<file path="config.mk">
export PLATFORM = ihp-sg13g2
export DESIGN_NAME = azadi_pad_mux
export DESIGN_NICKNAME = d
export VERILOG_FILES = /design/src/rtl/azadi_pad_mux.sv
export SDC_FILE = /design/constraint.sdc
export NUM_CORES = 1
export LEC_CHECK = 0
export ABC_AREA = 1
export BUFFER_PORTS_ARGS = -buffer_cell sg13g2_buf_4
export CORE_ASPECT_RATIO = 2
export CORE_UTILIZATION = 24
export DETAILED_ROUTE_END_ITERATION = 8
export GPL_ROUTABILITY_DRIVEN = 0
export GPL_TIMING_DRIVEN = 0
export PLACE_DENSITY = 0.51
export SYNTH_ARGS = -nofsm -noshare
export SYNTH_HDL_FRONTEND = slang
export SYNTH_SLANG_ARGS = --single-unit
</file>
<file path="constraint.sdc">
create_clock -name wb_clk_i -period 2.98 [get_ports wb_clk_i]
set_clock_uncertainty 0.2 [all_clocks]
set_input_delay 0.149 -clock wb_clk_i [delete_from_list [all_inputs] [get_ports wb_clk_i]]
set_output_delay 0.149 -clock wb_clk_i [all_outputs]
set_load 0.02 [all_outputs]
</file>
<file path="src/rtl/azadi_pad_mux.sv">
// Caravel pad multiplexer: per-pad function select with tri-state gap on switch,
// sticky configuration lock and an io_in synchronizer chain.
module azadi_pad_mux #(
  parameter int unsigned NUM_PADS    = 38,
  parameter int unsigned PAD_IDX_W   = 6,
  parameter int unsigned SYNC_STAGES = 2,
  parameter int unsigned GAP_CYCLES  = 2,
  parameter logic [1:0]  RESET_SEL   = 2'd0
) (
  input  logic                 wb_clk_i,
  input  logic                 wb_rst_i,
  input  logic                 cfg_valid,
  output logic                 cfg_ready,
  input  logic [PAD_IDX_W-1:0] cfg_pad,
  input  logic [1:0]           cfg_sel,
  input  logic                 cfg_lock,
  output logic                 cfg_err,
  output logic                 locked_o,
  input  logic [NUM_PADS-1:0]  gpio_o,
  input  logic [NUM_PADS-1:0]  gpio_oe,
  input  logic [NUM_PADS-1:0]  alt0_o,
  input  logic [NUM_PADS-1:0]  alt0_oe,
  input  logic [NUM_PADS-1:0]  alt1_o,
  input  logic [NUM_PADS-1:0]  alt1_oe,
  output logic [NUM_PADS-1:0]  pad_in_o,
  input  logic [NUM_PADS-1:0]  io_in,
  output logic [NUM_PADS-1:0]  io_out,
  output logic [NUM_PADS-1:0]  io_oeb
);

  typedef enum logic [1:0] {StIdle, StGap, StCommit} state_e;

  localparam logic [3:0] GapLoad = 4'(GAP_CYCLES - 1);

  state_e                     r_state, w_state_next;
  logic [3:0]                 r_gap_cnt;
  logic [PAD_IDX_W-1:0]       r_sw_pad;
  logic [1:0]                 r_sw_sel;
  logic [NUM_PADS-1:0][1:0]   r_sel;
  logic                       r_locked, r_err;
  logic [NUM_PADS-1:0]        r_io_out, r_io_oeb;
  logic [NUM_PADS-1:0]        w_drv_out, w_drv_oeb;
  logic [NUM_PADS-1:0]        r_sync [SYNC_STAGES];
  logic                       w_accept, w_pad_bad, w_reject, w_start;
  logic                       w_switching, w_commit;
  logic [1:0]                 w_cur_sel;

  // Request decode
  always_comb begin
    w_cur_sel = 2'd0;
    for (int unsigned p = 0; p < NUM_PADS; p++) begin
      if (cfg_pad == PAD_IDX_W'(p)) w_cur_sel = r_sel[p];
    end
  end

  assign w_pad_bad = (32'(cfg_pad) >= NUM_PADS);
  assign w_accept  = cfg_valid & cfg_ready;
  assign w_reject  = w_accept & (w_pad_bad | r_locked);
  assign w_start   = w_accept & ~w_reject & (cfg_sel != w_cur_sel);

  // FSM: state register
  always_ff @(posedge wb_clk_i) begin
    if (wb_rst_i) r_state <= StIdle;
    else          r_state <= w_state_next;
  end

  // FSM: next state
  always_comb begin
    w_state_next = r_state;
    unique case (r_state)
      StIdle:   if (w_start) w_state_next = StGap;
      StGap:    if (r_gap_cnt == 4'd0) w_state_next = StCommit;
      StCommit: w_state_next = StIdle;
      default:  w_state_next = StIdle;
    endcase
  end

  // FSM: outputs
  always_comb begin
    cfg_ready   = (r_state == StIdle) & ~wb_rst_i;
    w_switching = (r_state != StIdle);
    w_commit    = (r_state == StCommit);
  end

  // Select registers, gap counter, lock and error pulse
  always_ff @(posedge wb_clk_i) begin
    if (wb_rst_i) begin
      r_gap_cnt <= 4'd0;
      r_sw_pad  <= '0;
      r_sw_sel  <= 2'd0;
      r_locked  <= 1'b0;
      r_err     <= 1'b0;
      r_sel     <= {NUM_PADS{RESET_SEL}};
    end else begin
      r_err <= w_reject;
      if (w_accept && !w_reject && cfg_lock) r_locked <= 1'b1;
      if (w_start) begin
        r_sw_pad  <= cfg_pad;
        r_sw_sel  <= cfg_sel;
        r_gap_cnt <= GapLoad;
      end else if (r_state == StGap && r_gap_cnt != 4'd0) begin
        r_gap_cnt <= r_gap_cnt - 4'd1;
      end
      if (w_commit) begin
        for (int unsigned p = 0; p < NUM_PADS; p++) begin
          if (r_sw_pad == PAD_IDX_W'(p)) r_sel[p] <= r_sw_sel;
        end
      end
    end
  end

  // Next pad drive; the pad being switched is parked tri-stated low
  always_comb begin
    w_drv_out = '0;
    w_drv_oeb = '1;
    for (int unsigned p = 0; p < NUM_PADS; p++) begin
      case (r_sel[p])
        2'd0: begin
          w_drv_out[p] = gpio_o[p];
          w_drv_oeb[p] = ~gpio_oe[p];
        end
        2'd1: begin
          w_drv_out[p] = alt0_o[p];
          w_drv_oeb[p] = ~alt0_oe[p];
        end
        2'd2: begin
          w_drv_out[p] = alt1_o[p];
          w_drv_oeb[p] = ~alt1_oe[p];
        end
        default: begin
          w_drv_out[p] = 1'b0;
          w_drv_oeb[p] = 1'b1;
        end
      endcase
      if (w_switching && r_sw_pad == PAD_IDX_W'(p)) begin
        w_drv_out[p] = 1'b0;
        w_drv_oeb[p] = 1'b1;
      end
    end
  end

  always_ff @(posedge wb_clk_i) begin
    if (wb_rst_i) begin
      r_io_out <= '0;
      r_io_oeb <= '1;
    end else begin
      r_io_out <= w_drv_out;
      r_io_oeb <= w_drv_oeb;
    end
  end

  // Input synchronizer chain
  always_ff @(posedge wb_clk_i) begin
    if (wb_rst_i) begin
      for (int unsigned i = 0; i < SYNC_STAGES; i++) r_sync[i] <= '0;
    end else begin
      r_sync[0] <= io_in;
      for (int unsigned i = 1; i < SYNC_STAGES; i++) r_sync[i] <= r_sync[i-1];
    end
  end

  assign pad_in_o = r_sync[SYNC_STAGES-1];
  assign io_out   = r_io_out;
  assign io_oeb   = r_io_oeb;
  assign cfg_err  = r_err;
  assign locked_o = r_locked;

endmodule

</file>
==> summary.md, run 1 <==
| Metric | Value |
|---|---|
| RSZ-0062 raised after global routing | no |
| Max rail drop VDD | 4.34 mV |
| R2r startpoint | r_sw_pad[4] |
| Crit path DAT | 2.78 ns |
| IO Port Bufs | 390 |
| Clock Latency Late Sink | 0.28 ns |
| Reg-to-reg slack, setup | 0.47 ns |
| Initial DRC count | 1003 |
| Final instance area | 36400 um^2 |
| Measured slew at the worst slew-check pin | 0.523 ns |
| Worst Setup Start Kind | input port |
| Initial antenna violation count | 0 |
| Worst reg-to-reg path cell count | 10 |
| Synth warnings | 1 |
| Worst setup startpoint | cfg_pad[4] |
| Clock tree buffer depth | 3 |
| Final Util | 37.7% |
| Synth Cell Area | 23300 um^2 |
| Pleak | 4010 nW |
| Post-synthesis sequential area ratio | 51.4% |
| Cell taking the most area after synthesis | dfrbpq_1 |
| Total CTS buffers | 40 |
| PwrDens | 236 nW/um^2 |
| Synth top area share | 51.4% |
| Outcome | complete, no violations |
| Top cells by area, synth | dfrbpq_1 (51%), nand3_1 (10%), nor3_1 (4.6%) |
| Metal2 wire length | 47.9 mm |
| Synth top cells by count | nand3_1 (257), dfrbpq_1 (244), inv_1 (132) |
| Area Overhead vs Synth | 56.3% |
| Synth unique cells | 32 |
| Total GRT Usage | 9.07% |
| Drc violations | 0 |
| Routed Metal4 length | 4.73 mm |
| Mean post-synth cell area | 15.2 um^2 |
| Fin. Hold Viols | 0 |
| Total gr overflow | 0 |
| Die area | 121000 um^2 |
| Ant diodes | 0 |
| CP Capture Type | flip-flop |
| Metal3 wire length | 32.7 mm |
| Ys flop type | dfrbpq_1 |
| Dpl hpwl | 71.3 mm |
| CTS tree | done |
| Vias in the first global route | 13.2k |
| Total core area | 96400 um^2 |
| Max Cap Viol | 0 |
| Top Ports | 395 |
| Max H-tree Level | 3 |
| N_taps | 0 |
| Final period util | 94.7% |
| Die Wd | 255 um |
| Share of layout cells above drive strength 1 | 21.8% |
| Largest net degree at the start of global routing | 9 |
| Total power | 0.00857 W |
| Via count | 13.6k |
| Clock net sink count | 244 |
| Most frequent cell after synthesis | nand3_1 |
| Rows | 116 |
| Max-fanout violation count | 0 |
| #FFs+latches synth | 244 |
| Drt wl/cell | 34.6 um |
| Count of pins over their slew limit | 0 |
| Max-slew headroom | 79.1% |
| Req. time, crit path | 2.94 ns |
| Initial Util | 24.1% |
| First-pass GRT wire length | 117 mm |
| Setup TNS Final | 0 ns |
| HP Start | r_sync[0][13] |
| Pre-antenna DRT Iters | 5 |
| Post-CTS setup buffers | 0 |
| Setup Viol. Count Final | 0 |
| Layout Nets | 2745 |
| Peak Freq | 0.355 GHz |
| CP max FO | 8 |
| Die Y | 475 um |
| CP Class | in2reg |
| Min Tclk post-route | 2.82 ns |
| Clk slew on worst S/H paths | 0.03 ns |
| Routed Antenna Nets | 0 |
| Total placed instance area | 31000 um^2 |
| Hold depth | 1 |
| Cells after synthesis | 1532 |
| Via density | 5.51 |
| Hold Crit Class | reg2reg |
| Drt total wl | 85.4 mm |
| Clk root buf | buf_16 |
| Min Hold Slack | 0.0539 ns |
[final timing paths]
kind / endpoint
min reg2reg: r_sync[0][51]
max reg2reg: io_oeb[21]
min: r_sync[0][51]
max: r_sw_pad[1]
[cells in the final DEF, fill, tap and decap left out]
master | synthesis | layout
nor3_1 | 118 | 118
dfrbpq_1 | 244 | 244
a21oi_1 | 116 | 116
nand2b_1 | 9 | 9
nor3_2 | 7 | 7
nor2_2 | 33 | 33
nand2_2 | 32 | 32
nor4_1 | 3 | 3
or4_1 | 1 | 1
buf_16 | 2 | 43
and2_1 | 6 | 6
nand2b_2 | 2 | 2
inv_1 | 132 | 132
nand3_1 | 257 | 257
xnor2_1 | 1 | 1
inv_4 | 4 | 5
nand2_1 | 90 | 90
and3_1 | 26 | 26
nor2b_1 | 101 | 101
buf_4 | 1 | 391
dlygate4sd3_1 | 0 | 211
nand3b_1 | 10 | 10
tiehi | 1 | 244
nor2_1 | 79 | 79
a221oi_1 | 11 | 11
inv_2 | 6 | 6
buf_1 | 120 | 169
o21ai_1 | 80 | 80
buf_8 | 7 | 7
buf_2 | 8 | 8
inv_8 | 4 | 4
a22oi_1 | 11 | 11
nand4_1 | 10 | 10
[flip-flops by register name (all words and copies together) (netlist names)]
name	cells
r_sel	76
cfg_err	1
r_sw_pad	6
r_sync	76
r_sw_sel	2
io_out	38
r_state	2
io_oeb	38
locked_o	1
r_gap_cnt	4
[power breakdown]
part	switching, W	internal, W	total, W
registers	0.0000223	0.00451	0.00454
logic	0.000416	0.000520	0.000936
clock network	0.00109	0.00201	0.00310
[kinds of logic (layout without fill, tap and decap cells)]
family / after synthesis / count (layout) / share of synthesized area, %
compound gates: 218 / 218 / 8.84
buf+inv: 284 / 976 / 8.99
other cells: 1 / 244 / 0.0312
simple gates: 784 / 784 / 30.7
flops: 244 / 244 / 51.4
xor+xnor: 1 / 1 / 0.0624
[worst max-delay path: stages]
cell and delay, ns:
dlygate4sd3_1 0.38, buf_4 0.11, inv_8 0.03, nor2_2 0.03
buf_8 0.08, buf_1 0.22, inv_8 0.06, buf_16 0.08
buf_1 0.19, nor3_1 0.09, nor2_1 0.07, nand2_1 0.08
nor2_2 0.10, nand2_2 0.06, nor2_2 0.09, nand3_1 0.11
nand2_2 0.06, nand2_2 0.05, buf_1 0.16, nand2_2 0.08
buf_8 0.09, buf_1 0.24, nand2_2 0.08, nor2b_1 0.08
[what timing repair did]
item / CTS / global route
gates resized for setup: 0 / 0
hold endpoints to repair: 124 / 0
hold buffers: 211 / 0
[layout make-up]
cell class | count | area, um^2
fill | 6185 | 60000
tie | 244 | 1770
clock buffer | 41 | 1860
inverter | 146 | 878
multi-input combinational | 1003 | 9220
buffer | 138 | 1210
clock inverter | 1 | 10.9
sequential | 244 | 12000
timing repair buffer | 650 | 9460
[per-stage QoR]
stage / std cells / worst slack [ns]
6_report: 2467 / 0.159
5_1_grt: 2467 / 0.0608
4_1_cts: 2467 / 0.216
3_5_place_dp: 2214 / 0.310
3_3_place_gp: 2165 / 0.893
2_1_floorplan: 1775 / 1.49
[layer usage]
| layer | GRT usage [%] | share of wire (%) |
|---|---|---|
| Metal5 | 0 | 0.050 |
| Metal3 | 12.2 | 38 |
| Metal2 | 24.6 | 56 |
| Metal4 | 0.814 | 5.5 |
Note: power is estimated with default switching activity, not from simulation.
==> run 2: changes to the inputs <==
--- a/config.mk
+++ b/config.mk
@@ -10,9 +10,9 @@
 export CORE_ASPECT_RATIO = 2
 export CORE_UTILIZATION = 24
 export DETAILED_ROUTE_END_ITERATION = 8
-export GPL_ROUTABILITY_DRIVEN = 0
 export GPL_TIMING_DRIVEN = 0
 export PLACE_DENSITY = 0.51
+export RECOVER_POWER = 100
 export SYNTH_ARGS = -nofsm -noshare
 export SYNTH_HDL_FRONTEND = slang
 export SYNTH_SLANG_ARGS = --single-unit
==> run 2 against run 1 <==
Core utilization down 0.91 points; critical path depth down 2; first-iteration DRC count up 1.8%; wire length about the same; critical path type unchanged.
==> summary.md, run 2 (same netlist as run 1, synthesis figures left out) <==
| Metric | Value |
|---|---|
| Outcome | complete, no violations |
| Total placed instance area | 31000 um^2 |
| Total gr overflow | 0 |
| IO Port Bufs | 390 |
| Peak Freq | 0.349 GHz |
| Die Wd | 255 um |
| Max Cap Viol | 0 |
| Fin worst setup slack | 0.113 ns |
| Setup TNS Final | 0 ns |
| Die area | 121000 um^2 |
| Final period util | 96.2% |
| Pleak | 4030 nW |
| Total GRT Usage | 9.07% |
| PwrDens | 240 nW/um^2 |
| Post-CTS Hold Buffers | 211 |
| Pre-CTS setup slack | 0.310 ns |
| Clock Latency Late Sink | 0.28 ns |
| Layout Nets | 2745 |
| Die Y | 475 um |
| CP Class | in2reg |
| Initial antenna violation count | 0 |
| Min Tclk post-route | 2.87 ns |
| Routed Antenna Nets | 0 |
| Rows | 116 |
| Max-slew headroom | 76.8% |
| First-pass GRT wire length | 117 mm |
| Setup Viol. Count Final | 0 |
| Count of pins over their slew limit | 0 |
| Total core area | 96400 um^2 |
| HP Start | r_sync[0][13] |
| Dpl hpwl | 71.3 mm |
| Crit path DAT | 2.83 ns |
| Most frequent cells in the layout | buf_1 (288), buf_4 (274), nand3_1 (257) |
| Fin. Hold Viols | 0 |
| CTS tree | done |
| Largest regs | r_sel (76), r_sync (76) |
| Drc violations | 0 |
| Hold Crit Class | reg2reg |
| Pre-antenna DRT Iters | 6 |
| Drt total wl | 85.4 mm |
| Via count | 13.6k |
| CTS-repair resized insts | 0 |
| Measured slew at the worst slew-check pin | 0.581 ns |
| Share of layout cells above drive strength 1 | 16.9% |
| Via density | 5.52 |
| Largest net degree at the start of global routing | 9 |
| Total CTS buffers | 40 |
| Clock tree buffer depth | 3 |
| Clk root buf | buf_16 |
| Most common cell after layout, fill and taps aside | buf_1 |
| Clk slew on worst S/H paths | 0.03 ns |
| Vias in the first global route | 13.2k |
| Max-fanout violation count | 0 |
| RSZ-0062 raised after global routing | no |
| CP max FO | 8 |
| Worst Setup Start Kind | input port |
| R2r startpoint | r_sw_pad[4] |
| Drt wl/cell | 34.6 um |
| Top Ports | 395 |
| Final instance area | 35500 um^2 |
| Clock net sink count | 244 |
| Initial DRC count | 1021 |
| Ant diodes | 0 |
| Max rail drop VDD | 4.26 mV |
| Post-CTS setup buffers | 0 |
| CP Capture Type | flip-flop |
| Routability congestion estimate | 0.564 |
| Area Overhead vs Synth | 52.5% |
| Initial Util | 24.1% |
| Req. time, crit path | 2.94 ns |
| Worst setup startpoint | cfg_pad[4] |
| N_taps | 0 |
| Max H-tree Level | 3 |
==> run 2: cell types whose count changed in the layout (fill, tap and decap cells not counted) <==
cell / previous run / this run
buf_1: 169 / 288
buf_2: 8 / 7
buf_4: 391 / 274
buf_8: 7 / 6
nand2_1: 90 / 93
nand2_2: 32 / 29
==> run 2: stage by stage <==
stage                     hold slack [ns]  total power [W]  cells  utilization (%)
final                              0.0543          0.00852   2467             36.8
after global placement             0.0477          0.00528   2165             31.8
after CTS                          0.0390          0.00860   2467             37.7
after floorplan                    0.0391          0.00487   1775                -
after detailed placement           0.0481          0.00532   2214             32.2
after global routing               0.0518          0.00876   2467             36.8
==> run 2: area by class of cell <==
class                      instances  area (um^2)
timing repair buffer             650         8610
fill                            6276        60900
clock inverter                     1         10.9
inverter                         146          878
buffer                           138         1200
sequential                       244        12000
clock buffer                      41         1860
tie                              244         1770
multi-input combinational       1003         9210
==> run 2: routing by layer <==
layer	part of all wire (%)	global-route usage, %	up-vias	wire, um
Metal1	-	-	6947	-
Metal2	55	24.6	6157	47200
Metal3	38	12.2	512	32700
Metal4	6.4	0.814	4	5460
Metal5	0.042	0	-	36
==> run 2: worst max-delay path, stage by stage <==
cell and delay, ns:
dlygate4sd3_1 0.38, buf_4 0.11, inv_8 0.03, nor2_2 0.03
buf_8 0.08, buf_1 0.21, buf_1 0.16, buf_1 0.21
nand3_1 0.10, nand2_1 0.08, nor2_1 0.07, nand3_1 0.09
nor2_2 0.14, nand3_1 0.13, nand2_2 0.06, nand2_1 0.07
buf_1 0.17, nand2_2 0.08, buf_8 0.08, buf_1 0.24
nand2_2 0.08, nor2b_1 0.08
==> run 2: path summary, 6_finish.rpt <==
path / to / slack, ns / cells after the start
worst max-delay path: r_sw_pad[1] / 0.11 / 22
worst min-delay path: r_sync[0][51] / 0.05 / 1
worst min register to register: r_sync[0][51] / 0.05 / 1
worst max register to register: io_oeb[21] / 0.47 / 10
==> run 2: power by group <==
part	total, W	internal, W	switching [W]
sequential	0.00453	0.00451	0.0000192
clock	0.00310	0.00201	0.00109
combinational	0.000886	0.000472	0.000414
total	0.00852	0.00699	0.00152
